<file path="src/rtl/uart_rx.sv">
// 8N1 UART receiver: two-flop pin synchroniser, mid-bit sampling FSM, stop-bit check,
// registered data with one-cycle valid / framing_error strobes.
module uart_rx #(
    parameter int unsigned clocks_per_bit = 16
) (
    input  logic       clock,
    input  logic       resetn,
    input  logic       pin,
    output logic [7:0] data,
    output logic       valid,
    output logic       framing_error,
    output logic       busy
);

    localparam int unsigned CntW = $clog2(clocks_per_bit) + 1;
    localparam int unsigned Half = clocks_per_bit / 2;
    localparam logic [CntW-1:0] HalfLast = CntW'(Half - 1);
    localparam logic [CntW-1:0] BitLast  = CntW'(clocks_per_bit - 1);
    localparam logic [CntW-1:0] CntOne   = CntW'(1);

    typedef enum logic [2:0] {
        StIdle,
        StStart,
        StData,
        StStop,
        StBreak
    } state_e;

    state_e          state_q, state_d;
    logic            sync1_q, sync2_q;
    logic [CntW-1:0] clocks_q, clocks_d;
    logic [2:0]      bit_index_q, bit_index_d;
    logic [7:0]      shift_q, shift_d;
    logic [7:0]      data_q, data_d;
    logic            valid_q, valid_d;
    logic            ferr_q, ferr_d;

    always_ff @(posedge clock) begin
        if (!resetn) begin
            // Sync flops reset to the idle line level so reset never looks like a start bit.
            sync1_q     <= 1'b1;
            sync2_q     <= 1'b1;
            state_q     <= StIdle;
            clocks_q    <= '0;
            bit_index_q <= '0;
            shift_q     <= '0;
            data_q      <= '0;
            valid_q     <= 1'b0;
            ferr_q      <= 1'b0;
        end else begin
            sync1_q     <= pin;
            sync2_q     <= sync1_q;
            state_q     <= state_d;
            clocks_q    <= clocks_d;
            bit_index_q <= bit_index_d;
            shift_q     <= shift_d;
            data_q      <= data_d;
            valid_q     <= valid_d;
            ferr_q      <= ferr_d;
        end
    end

    always_comb begin
        state_d     = state_q;
        clocks_d    = clocks_q;
        bit_index_d = bit_index_q;
        shift_d     = shift_q;
        data_d      = data_q;
        valid_d     = 1'b0;
        ferr_d      = 1'b0;

        case (state_q)
            StIdle: begin
                if (!sync2_q) begin
                    state_d  = StStart;
                    clocks_d = '0;
                end
            end

            StStart: begin
                // Re-check the line half a bit in; a high line here was only a glitch.
                if (clocks_q == HalfLast) begin
                    clocks_d = '0;
                    if (!sync2_q) begin
                        state_d     = StData;
                        bit_index_d = '0;
                    end else begin
                        state_d = StIdle;
                    end
                end else begin
                    clocks_d = clocks_q + CntOne;
                end
            end

            StData: begin
                if (clocks_q == BitLast) begin
                    clocks_d               = '0;
                    shift_d[bit_index_q]   = sync2_q;
                    if (bit_index_q == 3'd7) begin
                        state_d = StStop;
                    end else begin
                        bit_index_d = bit_index_q + 3'd1;
                    end
                end else begin
                    clocks_d = clocks_q + CntOne;
                end
            end

            StStop: begin
                if (clocks_q == BitLast) begin
                    clocks_d = '0;
                    if (sync2_q) begin
                        data_d  = shift_q;
                        valid_d = 1'b1;
                        state_d = StIdle;
                    end else begin
                        ferr_d  = 1'b1;
                        state_d = StBreak;
                    end
                end else begin
                    clocks_d = clocks_q + CntOne;
                end
            end

            StBreak: begin
                // Hold off until the line returns high so a stuck-low line cannot re-trigger.
                if (sync2_q) begin
                    state_d = StIdle;
                end
            end

            default: begin
                state_d = StIdle;
            end
        endcase
    end

    assign data          = data_q;
    assign valid         = valid_q;
    assign framing_error = ferr_q;
    assign busy          = (state_q != StIdle);

endmodule

</file>
<file path="config.mk">
export PLATFORM = asap7
export DESIGN_NAME = uart_rx
export DESIGN_NICKNAME = d
export VERILOG_FILES = /design/src/rtl/uart_rx.sv
export SDC_FILE = /design/constraint.sdc
export NUM_CORES = 1
export LEC_CHECK = 0
export ABC_AREA = 0
export ABC_CLOCK_PERIOD_IN_PS = 894
export BUFFER_PORTS_ARGS = -buffer_cell BUFx4_ASAP7_75t_R
export CAP_MARGIN = 20
export CORE_ASPECT_RATIO = 0.9
export CORE_MARGIN = 1
export CORE_UTILIZATION = 58
export CORNER = WC
export CTS_CLUSTER_SIZE = 25
export DETAILED_ROUTE_END_ITERATION = 8
export GPL_TIMING_DRIVEN = 1
export MAX_ROUTING_LAYER = M5
export PLACE_DENSITY = 0.79
export SLEW_MARGIN = 20
export SYNTH_ARGS = -nofsm -noshare
export SYNTH_HDL_FRONTEND = slang
export SYNTH_SLANG_ARGS = --single-unit
</file>
<file path="constraint.sdc">
# times in ps, capacitances in fF
create_clock -name clock -period 894 [get_ports clock]
set_input_delay 89.4 -clock clock [delete_from_list [all_inputs] [get_ports clock]]
set_output_delay 89.4 -clock clock [all_outputs]
set_load 1 [all_outputs]
</file>
# Word-level counts from Yosys, hierarchy flattened
# Index checks and enable logic that the tools add are counted.
[op_classes] n_addsub=2 magnitude_cmp=2 n_eq_ne=15 n_mux=23 n_reduce_logical=12
[op_table] op="3-bit 2-to-1 mux" count=11
[op_table] op="2-bit inequality test (second input constant)" count=8
[op_table] op="5-bit 2-to-1 mux" count=3
[op_table] op="3-bit one-hot mux with 5 select lines" count=1
[op_table] op="5-bit one-hot mux with 3 select lines" count=1
[op_table] op="8-bit bitwise mux" count=1
[op_table] op="3-bit by 2-bit equality test with 1-bit output (second input constant)" count=2
[op_table] op="3-bit equality test (second input constant)" count=2
[op_table] op="3-bit one-hot mux with 2 select lines" count=1
[op_table] op="3-bit AND reduction" count=2
[op_table] op="6-bit AND reduction" count=1
[op_table] op="3-bit nonzero test" count=2
[op_table] op="5-bit by 1-bit adder with 5-bit output (second input constant)" count=1
[op_table] op="5-bit by 3-bit equality test with 1-bit output (second input constant)" count=1
[op_table] op="5-bit by 4-bit equality test with 1-bit output (second input constant)" count=1
[op_table] op="5-bit AND reduction" count=1
[op_table] op="3-bit by 4-bit < comparator with 1-bit output (second input constant)" count=1
[op_table] op="2-bit AND reduction" count=2
[op_table] op="3-bit by 1-bit adder with 3-bit output (second input constant)" count=1
[op_table] op="1-bit demux with 3-bit select" count=1
[op_table] op="3-bit by 1-bit equality test with 1-bit output (second input constant)" count=1
[op_table] op="3-bit by 1-bit >= comparator with 1-bit output (second input constant)" count=1
[op_table] op="3-bit zero test" count=1
[op_table] op="1-bit 2-to-1 mux" count=3
[op_table] op="other kinds (4)" count=4
[totals] regBits=31 inputBits=3 out_inout_bits=11

# Longest topological paths before layout
# Gate-level depths: netlist of run 1.
[depth] ltp_word=5 mapped_depth=8 ltp_nobuf=5

# Worst setup path before layout of run 1
# Ideal clock, no wire load.
[synth_path] kind="register -> register" start="register clocks_q[0]" end="register data_q[5] (netlist: data[5])" setup_time_ps=26.8 arrival_time_ps=450.7 slack_ps=416.4 stages_incl_launch_ff=9 n_path_buf=3 period_less_slack_ps=477.6 cell_sequence="DFFHQNx1 OR4x2 OR2x2 OR5x1 BUFx6f BUFx12f NAND2x1 OA211x2 BUFx6f"
[synth_between] elab_chain_cells=2
[synth_lines] element="start, declared" line_no="31" rtl="logic [CntW-1:0] clocks_q, clocks_d;"
[synth_lines] element="start signal, assigned" line_no="54" rtl="clocks_q <= clocks_d;"
[synth_lines] element="5-bit by 4-bit equality test with 1-bit output" line_no="110" rtl="if (clocks_q == BitLast) begin"
[synth_lines] element="3-bit AND reduction (no source line)"
[synth_lines] element="end signal, assigned" line_no="57" rtl="data_q <= data_d;"
[synth_lines] element="end, declared" line_no="34" rtl="logic [7:0] data_q, data_d;"
# No other way between the ends.
# A chain may end at the register's enable or synchronous reset.

# Worst setup path after layout of run 1
[layout_path] start="register clocks_q[0]" end="register data_q[6] (netlist: data[6])"
# Same word-level chain as after synthesis.

==> metrics.csv, run 1 <==
stage,metric,value,unit
status,outcome,finished clean,
grt,grt_pass1_wl,595,µm
yosys,ys_types,27,
sta,fin_crit_sh,57.34,%
sta,setup_violations,0,
clock_tree,clock_latency,74,ps
floorplan,io_pins,14,
finish,syn_to_final_growth,2.457,%
critical_path,crit_chain,"OR4x2, OR2x2, OR5x1, NAND2x1, OA211x2",
yosys,ys_warn_count,1,
yosys,seq_area_frac_synth,38.11,%
placed_design,hpwl,251.4,µm
grt,track_usage,8.511,%
critical_path,cp.arrival,566,ps
critical_path,end_kind,flip-flop,
floorplan,die_h,8.067,µm
clock_tree,cts_setup_buffers,0,
route,drt-initial-drc-count,59,
route,ant_nets,0,
floorplan,die-area,70.51,µm²
critical_path,critPathRequiredTime,947,ps
finish,diodes,0,
yosys,syn_inst,191,
grt,m2_usage,15.18,%
finish,finalCoreUtilization,61.11,%
power,p_leak,342.3,nW
yosys,synth_fa_ha_area_share,0,%
route,vias,1467,
clock_tree,cts-root-buf,BUFx2,
run,maxCapViolations,0,
clock_tree,htreeDepth,2,
sta,fin_ws,381.4,ps
finish,drive_gt1_share,29.41,%
clock_tree,cts_resized,0,
clock_tree,cts_tree,done,
yosys,synth_comb_area_leader,simple AND/OR/NAND/NOR gates,
critical_path,critPathMaxStageDelay,149,ps
critical_path,r2r-start,clocks_q[0]$_SDFFE_PN0P_,
clock_tree,clock_path_buffers,2,
placed_design,dp_slack,390.0,ps
sta,slew_viol_final,0,
power,power,0.05526,mW
critical_path,crit_type,reg2reg,
grt,grt_pass1_vias,1436,
floorplan,die_w,8.741,µm
worst_hold_path,hold_start,pin,
route,post_drt_wl_per_cell,1.494,µm
sta,max_freq,1951,MHz
power,ir_drop,0.6539,mV
floorplan,start_util,59.64,%
route,drc,0,
route,via_per_inst,6.351,
critical_path,crit_slowest_cell,OR5x1,
route,postRouteWirelength,345,µm
sta,worstMarginPinSlew,205.3,ps
floorplan,rows,22,
yosys,netlist.top_cell.by_area,DFFHQNx1,
yosys,synth_compound_area_share,18.13,%
grt,grt_max_degree,30,
route,drt_first_pass_iters,2,
grt,top_usage_layer,M2,
grt,use_m3,11.83,%
finish,regArea,9.040,µm²
placed_design,portBuffers,13,
sta,final.min_clock_period,512.6,ps
grt,grtUsagem4,2.917,%
yosys,ys_top_cells_by_area,"DFFHQNx1 (38%), NAND2x1 (8.1%), OA211x2 (7.4%)",
sta,rsz0062_at_grt,no,
yosys,synth-seq-cells,31,
sta,hold_violations,0,
clock_tree,postCtsHoldBufs,0,
grt,grt.overflow.total,0,
clock_tree,clk_pin_slew,42,ps
yosys,synth_top_area_share,38.11,%
yosys,syn_area_per_cell,0.1242,µm²
sta,relSlewSlack,35.86,%
finish,mostFrequentLayoutCell,DFFHQNx1,
clock_tree,cts.sinks,31,
critical_path,startpoint_type,flip-flop,
critical_path,crit_start,clocks_q[0]$_SDFFE_PN0P_,
sta,fin_tns_setup,0,ps
critical_path,crit_fanout,16,
yosys,syn_nets,194,
worst_hold_path,min_path_type,in2reg,
finish,multi_input_area,10.72,µm²
yosys,synth_xor_area_share,0.6761,%
finish,nets,189,
finish,fillerInstances,228,
sta,skew,6.579,ps
floorplan,coreArea,39.77,µm²
placed_design,place_congestion,0.5237,
clock_tree,cts_buffers,5,
yosys,syn_area,23.72,µm²
sta,timing.hold.ws,57.21,ps
finish,mostFrequentLayoutCells,"DFFHQNx1 (31), INVx1 (28), NAND2x1 (22)",
power,cellPowerDensity,2274,nW/µm²
yosys,yosys.area_share.simple,26.37,%
synth_stat cells:
| library cell | number |
|---|---|
| AOI21x1 | 2 |
| BUFx3 | 5 |
| OR4x1 | 4 |
| AO21x1 | 6 |
| AND2x2 | 6 |
| OR5x1 | 2 |
| AO32x1 | 1 |
| OAI21x1 | 6 |
| XOR2x2 | 1 |
| OR4x2 | 1 |
| AOI221x1 | 1 |
| OA31x2 | 1 |
| OR3x1 | 9 |
| AND3x1 | 11 |
| BUFx6f | 9 |
| AO221x1 | 1 |
| DFFHQNx1 | 31 |
| OR2x2 | 6 |
| AND5x1 | 1 |
| BUFx12f | 1 |
| NOR2x1 | 4 |
| BUFx2 | 10 |
| AND4x1 | 3 |
| OA211x2 | 15 |
| NAND2x1 | 22 |
| INVx1 | 28 |
| OA21x2 | 4 |
stage by stage:
| step | std cells | area (µm²) |
|---|---|---|
| CTS | 231 | 24.30 |
| floorplan | 191 | 23.72 |
| finish | 231 | 24.30 |
| global route | 231 | 24.30 |
| global placement | 223 | 23.59 |
| detailed placement | 223 | 23.59 |
power by group:
group | switching (mW) | internal (mW)
Clock | 0.0101 | 0.00978
Sequential | 0.000477 | 0.0324
Combinational | 0.00123 | 0.00101
Total | 0.0118 | 0.0432
layer usage:
metal  wire length [µm]  vias to the layer above
M5                    6                        0
M1                    -                      613
M3                  157                       78
M6                    0                        0
M4                   29                       12
M2                  151                      764
M7                    0                        -
worst paths after layout:
path,endpoint,slack (ps),cells past startpoint
max,data[6]$_SDFFE_PN0P_,381,5
min,sync1_q$_SDFF_PN1_,57,2
max reg2reg,data[6]$_SDFFE_PN0P_,381,5
min reg2reg,sync2_q$_SDFF_PN1_,68,1
logic make-up after synthesis:
kind of cell	count (synthesis)
buffers and inverters	53
flip-flops	31
AO/OA/AOI/OAI	37
AND/OR/NAND/NOR	69
XOR/XNOR	1
critical path: cells and delay by family (launching register included):
family / cells / cell delay (ps)
AO/OA/AOI/OAI: 1 / 47
flip-flops: 1 / 115
AND/OR/NAND/NOR: 4 / 326
sequential cells by signal (all words and copies together) (netlist names):
name	count
framing_error	1
bit_index_q	3
valid	1
state_q	3
sync2_q	1
sync1_q	1
shift_q	8
data	8
clocks_q	5
area by class of cell:
| class | instances | area share (%) |
|---|---|---|
| Inverter | 28 | 5.039 |
| Tap cell | 44 | 5.279 |
| Clock buffer | 8 | 2.939 |
| Multi-Input combinational cell | 107 | 44.09 |
| Timing Repair Buffer | 13 | 5.459 |
| Sequential cell | 31 | 37.19 |
Power figures use the tool's default switching activity.
==> run 2: changes to the inputs <==
--- a/config.mk
+++ b/config.mk
@@ -5,8 +5,8 @@
 export SDC_FILE = /design/constraint.sdc
 export NUM_CORES = 1
 export LEC_CHECK = 0
-export ABC_AREA = 0
-export ABC_CLOCK_PERIOD_IN_PS = 894
+export ABC_AREA = 1
+export ABC_CLOCK_PERIOD_IN_PS = 520
 export BUFFER_PORTS_ARGS = -buffer_cell BUFx4_ASAP7_75t_R
 export CAP_MARGIN = 20
 export CORE_ASPECT_RATIO = 0.9
==> constraint.sdc (replaced) <==
# times in ps, capacitances in fF
create_clock -name clock -period 520 [get_ports clock]
set_input_delay 52 -clock clock [delete_from_list [all_inputs] [get_ports clock]]
set_output_delay 52 -clock clock [all_outputs]
set_load 1 [all_outputs]
==> run 2 against run 1 <==
Effect of this change: clock power is 84% higher; cell area is 18% higher; synthesized cell count is 8.9% higher; final cell count grew 16%; non-clock buffer count increased by 3; critical endpoint unchanged; die area up 8.4%; count of clock-buffer cells in the layout fell by 1; via count grew 14%; setup slack got worse by 310 ps; flip-flop and latch count stayed put; worst hold slack worse by 39 ps.
==> metrics.csv, run 2 <==
stage,metric,value,unit,change
status,outcome,finished clean,,
yosys,syn_nets,211,,+8.8%
critical_path,crit_family,simple AND/OR/NAND/NOR gates,,
yosys,netlist.top_cell.by_area,DFFHQNx1,,
clock_tree,clock_path_buffers,2,,unchanged
critical_path,crit_slowest_cell,AND3x1,,
sta,hold_violations,0,,unchanged
grt,grt_max_degree,26,,-13%
finish,drive_gt1_share,26.46,%,-3.0 points
placed_design,portBuffers,13,,unchanged
clock_tree,clk_pin_slew,47,ps,+5 ps
placed_design,hpwl,317,µm,+26%
sta,rsz0062_at_grt,no,,
critical_path,crit_fanout,16,,unchanged
route,vias,1676,,+14%
critical_path,r2r-start,clocks_q[0]$_SDFFE_PN0P_,,
critical_path,end_kind,flip-flop,,
clock_tree,cts_setup_buffers,0,,unchanged
route,via_per_inst,6.230,,-1.9%
clock_tree,cts.sinks,31,,unchanged
critical_path,startpoint_type,flip-flop,,
sta,worstMarginPinSlew,239.3,ps,+34.06 ps
finish,nets,225,,+19%
grt,track_usage,9.532,%,+1.0 points
finish,multi_input_area,14.23,µm²,+33%
route,ant_nets,0,,unchanged
clock_tree,cts-root-buf,BUFx2,,
worst_hold_path,hold_path_end,sync1_q$_SDFF_PN1_,,
sta,relSlewSlack,25.21,%,-11 points
critical_path,cp.arrival,503,ps,-63 ps
critical_path,regToRegSetupSlack,71,ps,-310 ps
sta,slew_viol_final,0,,unchanged
power,pwr-share-comb,14.3,%,+9.8 points
floorplan,die_w,9.104,µm,+4.2%
clock_tree,htreeDepth,2,,unchanged
clock_tree,cts_buffers,5,,unchanged
power,cellPowerDensity,3839,nW/µm²,+69%
yosys,yosysMostFrequentCell,INVx1,,
finish,regArea,9.040,µm²,unchanged
sta,max_freq,2227,MHz,+14%
finish,syn_to_final_growth,9.297,%,
floorplan,io_pins,14,,unchanged
yosys,syn_area_per_cell,0.1267,µm²,+2.0%
floorplan,start_util,59.97,%,+0.33 points
sta,fin_crit_sh,86.36,%,+29 points
worst_hold_path,min_path_type,in2reg,,
yosys,syn_inst,208,,+8.9%
floorplan,coreArea,43.93,µm²,+10%
route,postRouteWirelength,400,µm,+16%
floorplan,rows,23,,+4.5%
critical_path,reg2reg_depth,5,,unchanged
power,pwr-share-clk,33.0,%,-2.9 points
grt,grt_pass1_vias,1620,,+13%
power,p_leak,374.1,nW,+9.3%
worst_hold_path,holdPathStages,2,,unchanged
yosys,synth-main-ff-cell,DFFHQNx1,,
power,power_frac_seq,52.7,%,-6.9 points
power,power,0.1106,mW,+100%
yosys,ys_top_cells_by_area,"DFFHQNx1 (34%), AOI21x1 (11%), NAND3x1 (6.7%)",,
route,drt_first_pass_iters,2,,unchanged
power,internal_power,0.07963,mW,+84%
critical_path,crit_type,reg2reg,,
floorplan,die_h,8.394,µm,+4.1%
finish,mostFrequentLayoutCells,"INVx1 (36), DFFHQNx1 (31), AOI21x1 (25)",,
critical_path,worst-path-stages,5,,unchanged
floorplan,die-area,76.42,µm²,+8.4%
route,drc,0,,unchanged
critical_path,crit_chain,"NOR2x2, NAND2x2, NOR2x1, AND3x1, OA21x2",,
sta,setup_violations,0,,unchanged
critical_path,critPathBufInv,0,,unchanged
critical_path,critPathRequiredTime,574,ps,-374 ps
clock_tree,cts_tree,done,,
yosys,seq_area_frac_synth,34.31,%,-3.8 points
grt,grt.overflow.total,0,,unchanged
route,post_drt_wl_per_cell,1.487,µm,-0.44%
yosys,async_flop_share,0,%,unchanged
sta,final.min_clock_period,449.1,ps,-63.52 ps
sta,fin_tns_setup,0,ps,unchanged
yosys,ys_warn_count,1,,unchanged
run,maxCapViolations,0,,unchanged
placed_design,place_congestion,0.5526,,+5.5%
power,sw_frac_of_total,27.63,%,+6.4 points
grt,grt_pass1_wl,696,µm,+17%
yosys,synth_commonest_cells,"INVx1 (37), DFFHQNx1 (31), AOI21x1 (25), NAND2x1 (14), OAI21x1 (14)",,
yosys,synth_top_area_share,34.31,%,-3.8 points
finish,diodes,0,,unchanged
critical_path,critPathMaxStageDelay,135,ps,-14 ps
power,ir_drop,1.445,mV,+120%
sta,skew,6.149,ps,-0.4305 ps
critical_path,r2r_end,data[6]$_SDFFE_PN0P_,,
finish,fillerInstances,245,,+7.5%
yosys,synth-seq-cells,31,,unchanged
finish,mostFrequentLayoutCell,INVx1,,
worst_hold_path,hold_start,pin,,
power,p_switching,0.03055,mW,+160%
route,drt-initial-drc-count,39,,-34%
clock_tree,clock_latency,75,ps,about the same
yosys,syn_area,26.35,µm²,+11%
yosys,ys_types,29,,+7.4%
[run 2: cell count changes after synthesis, moves of 4 or more]
cell / before / now
NAND2x2: 0 / 7
OA21x2: 4 / 11
OR3x1: 9 / 2
NAND3x1: 0 / 11
NAND2x1: 22 / 14
NOR2x1: 4 / 11
AOI21x1: 2 / 25
INVx1: 28 / 37
OR2x2: 6 / 2
BUFx2: 10 / 3
OA211x2: 15 / 1
OAI21x1: 6 / 14
BUFx6f: 9 / 2
[run 2: layer usage]
metal / wire length, µm / GRT usage (%) / vias up
M1: - / - / 694
M2: 168 / 16.78 / 898
M3: 198 / 14.40 / 69
M4: 25 / 2.449 / 15
M5: 8 / 2.023 / 0
M6: 0 / - / 0
M7: 0 / - / -
[run 2: how the worst max path moves through the flow]
stage	end	slack, ps	start
5_1_grt	data[6]$_SDFFE_PN0P_	51	clocks_q[0]$_SDFFE_PN0P_
3_5_place_dp	data[6]$_SDFFE_PN0P_	78	clocks_q[0]$_SDFFE_PN0P_
3_3_place_gp	data[2]$_SDFFE_PN0P_	90	clocks_q[0]$_SDFFE_PN0P_
2_1_floorplan	data[5]$_SDFFE_PN0P_	156	clocks_q[0]$_SDFFE_PN0P_
6_report	data[6]$_SDFFE_PN0P_	71	clocks_q[0]$_SDFFE_PN0P_
4_1_cts	data[5]$_SDFFE_PN0P_	69	clocks_q[0]$_SDFFE_PN0P_
[run 2: power groups by stage]
stage	Clock, mW	Combinational, mW	Sequential [mW]
after floorplan	0	0.0140	0.0605
after global placement	0	0.0155	0.0606
after detailed placement	0	0.0157	0.0607
after CTS	0.0371	0.0158	0.0583
after global routing	0.0388	0.0167	0.0583
final	0.0365	0.0158	0.0583
[run 2: area by class of cell]
type	count	area share, %
timing repair buffer	16	5.367
clock inverter	1	0.2532
inverter	41	6.532
tap	46	4.658
sequential	31	31.39
clock buffer	7	2.380
multi-input combinational	127	49.42
[run 2: kinds of logic after synthesis]
kind of cell / Yosys count / synth area share, %
buf+inv: 50 / 11.68
xor+xnor: 1 / 0.6087
flops: 31 / 34.31
compound gates: 60 / 25.79
simple gates: 66 / 27.61
[run 2: stage by stage]
stage | hold WS, ps | utilization [%] | worst slack, ps | instance area [µm²] | cells
6_report | 18.58 | 65.55 | 70.91 | 28.80 | 269
5_1_grt | 12.36 | 65.55 | 51.20 | 28.80 | 269
4_1_cts | 15.92 | 65.55 | 68.93 | 28.80 | 269
3_5_place_dp | 68.84 | 63.66 | 78.13 | 27.96 | 260
3_3_place_gp | 68.57 | 63.66 | 90.17 | 27.96 | 260
2_1_floorplan | 67.36 | - | 156.5 | 26.35 | 208
[run 2: what timing repair did]
action,CTS,global route
gates resized for setup,0,0
hold buffers,1,0
endpoints found under the hold margin,1,0
[run 2: worst register-to-register path: stages (launching register included)]
cell      delay [ps]
DFFHQNx1         118
NOR2x2            38
NAND2x2           21
NOR2x1            48
AND3x1           135
OA21x2            68
==> run 3: changes to the inputs <==
--- a/config.mk
+++ b/config.mk
@@ -6,7 +6,7 @@
 export NUM_CORES = 1
 export LEC_CHECK = 0
 export ABC_AREA = 1
-export ABC_CLOCK_PERIOD_IN_PS = 520
+export ABC_CLOCK_PERIOD_IN_PS = 440
 export BUFFER_PORTS_ARGS = -buffer_cell BUFx4_ASAP7_75t_R
 export CAP_MARGIN = 20
 export CORE_ASPECT_RATIO = 0.9
==> constraint.sdc (replaced) <==
# times in ps, capacitances in fF
create_clock -name clock -period 440 [get_ports clock]
set_input_delay 44 -clock clock [delete_from_list [all_inputs] [get_ports clock]]
set_output_delay 44 -clock clock [all_outputs]
set_load 1 [all_outputs]
==> run 3 against run 2 <==
Effect of this change: power is 16% higher; count of clock-buffer cells in the layout is 1 higher; clock power is 12% higher; global-route usage is 0.19 points lower; sequential share of layout area is 0.21 points lower; maximum frequency is 9.3% higher; via count is 2.7% lower; core utilization is 0.43 points higher; largest power group unchanged.
==> metrics.csv, run 3 (synthesis gave the netlist of run 2 again) <==
stage,metric,value,unit,change
finish,nets,228,,+1.3%
status,outcome,finished clean,,
power,cellPowerDensity,4438,nW/µm²,+16%
clock_tree,htreeDepth,2,,unchanged
grt,grt_max_degree,26,,unchanged
placed_design,hpwl,305,µm,-3.8%
critical_path,crit_type,reg2reg,,
critical_path,r2r-start,state_q[2]$_SDFFE_PN0P_,,
route,drc,0,,unchanged
grt,grt_pass1_wl,684,µm,-1.7%
floorplan,start_util,59.97,%,unchanged
grt,track_usage,9.340,%,-0.19 points
critical_path,crit_fanout,8,,-8
finish,multi_input_area,14.23,µm²,unchanged
sta,rsz0062_at_grt,no,,
clock_tree,cts_tree,done,,
sta,fin_crit_sh,93.35,%,+7.0 points
route,via_per_inst,5.996,,-3.8%
sta,setup_violations,0,,unchanged
finish,stdcell_count,272,,+1.1%
floorplan,die-area,76.42,µm²,unchanged
finish,mostFrequentLayoutCells,"INVx1 (36), DFFHQNx1 (31), AOI21x1 (25)",,
finish,drive_gt1_share,27.43,%,+0.98 points
critical_path,critPathRequiredTime,487,ps,-87 ps
finish,fillerInstances,224,,-8.6%
route,post_drt_wl_per_cell,1.412,µm,-5.1%
sta,final.min_clock_period,410.8,ps,-38.34 ps
finish,mostFrequentLayoutCell,INVx1,,
floorplan,rows,23,,unchanged
route,wl_m3,182,µm,-8.1%
placed_design,portBuffers,13,,unchanged
route,drt-m2-wl,171,µm,+1.8%
power,p_leak,379.7,nW,+1.5%
sta,relSlewSlack,28.12,%,+2.9 points
route,vias,1631,,-2.7%
clock_tree,clk_pin_slew,47,ps,about the same
clock_tree,clock_path_buffers,2,,unchanged
route,drt_first_pass_iters,2,,unchanged
floorplan,die_w,9.104,µm,unchanged
floorplan,io_pins,14,,unchanged
finish,finalCoreUtilization,65.98,%,+0.43 points
critical_path,cp.arrival,458,ps,-45 ps
route,drt-initial-drc-count,47,,+21%
clock_tree,cts-root-buf,BUFx2,,
sta,max_freq,2435,MHz,+9.3%
sta,fin_tns_setup,0,ps,unchanged
worst_hold_path,hold_start,pin,,
sta,hold_violations,0,,unchanged
finish,regArea,9.040,µm²,unchanged
sta,skew,8.663,ps,+2.514 ps
power,ir_drop,1.832,mV,+27%
grt,grt.overflow.total,0,,unchanged
placed_design,post-place-cells,263,,+1.2%
worst_hold_path,min_path_type,in2reg,,
critical_path,startpoint_type,flip-flop,,
placed_design,place_congestion,0.5307,,-4.0%
clock_tree,cts_buffers,5,,unchanged
clock_tree,clock_latency,76,ps,+2 ps
floorplan,die_h,8.394,µm,unchanged
critical_path,end_kind,flip-flop,,
floorplan,coreArea,43.93,µm²,unchanged
clock_tree,cts.sinks,31,,unchanged
finish,syn_to_final_growth,10.02,%,
sta,worstMarginPinSlew,230.0,ps,-9.297 ps
run,maxCapViolations,0,,unchanged
critical_path,crit_start,state_q[2]$_SDFFE_PN0P_,,
route,postRouteWirelength,384,µm,-4.0%
route,ant_nets,0,,unchanged
sta,slew_viol_final,0,,unchanged
route,wl_m4,21,µm,-16%
finish,diodes,0,,unchanged
grt,grt_pass1_vias,1642,,+1.4%
run 3: cell type report:
cell class                      instances  area share [%]
Sequential cell                        31           31.19
Clock buffer                            8           2.465
Inverter                               41           6.489
Timing Repair Buffer                   19           6.137
Tap cell                               46           4.628
Multi-Input combinational cell        127           49.09
run 3: routing by layer:
metal | part of all wire (%) | vias up | GRT usage (%)
M1 | - | 700 | -
M2 | 45 | 860 | 16.52
M3 | 47 | 57 | 13.41
M4 | 5.5 | 14 | 2.727
M5 | 2.3 | 0 | 2.486
M6 | 0 | 0 | -
M7 | 0 | - | -
run 3: worst max-delay path, stage by stage (launching register included):
cell and delay, ps:
DFFHQNx1 137, NAND2x2 44, NOR2x2 44, NAND2x2 42, OAI21x1 46, AO21x1 49, AOI21x1 19
run 3: final timing paths:
kind,cells after the start,slack (ps),to
worst max-delay path,6,29,bit_index_q[1]$_SDFFE_PN0P_
worst min-delay path,2,9,sync1_q$_SDFF_PN1_
worst max register to register,6,29,bit_index_q[1]$_SDFFE_PN0P_
worst min register to register,1,68,sync2_q$_SDFF_PN1_
run 3: timing repair:
item	4_1_cts	5_1_grt
hold endpoints to repair	1	0
resized for setup	0	0
setup buffers	0	0
hold buffers	1	0
run 3: power by group:
part	internal [mW]	switching, mW	leakage, nW
combinational	0.00677	0.0114	289
sequential	0.0669	0.00216	79.6
clock	0.0199	0.0211	10.8
total	0.0935	0.0347	380
run 3: through the flow:
| stage | total power, mW | area (µm²) | hold slack, ps | setup WS (ps) |
|---|---|---|---|---|
| 2_1_floorplan | 0.08800 | 26.35 | 60.98 | 76.47 |
| 3_3_place_gp | 0.08988 | 28.20 | 68.00 | 50.91 |
| 3_5_place_dp | 0.09030 | 28.20 | 68.71 | 42.09 |
| 4_1_cts | 0.1292 | 28.99 | 7.033 | 29.64 |
| 5_1_grt | 0.1326 | 28.99 | 1.168 | 12.23 |
| 6_report | 0.1286 | 28.99 | 8.513 | 29.24 |
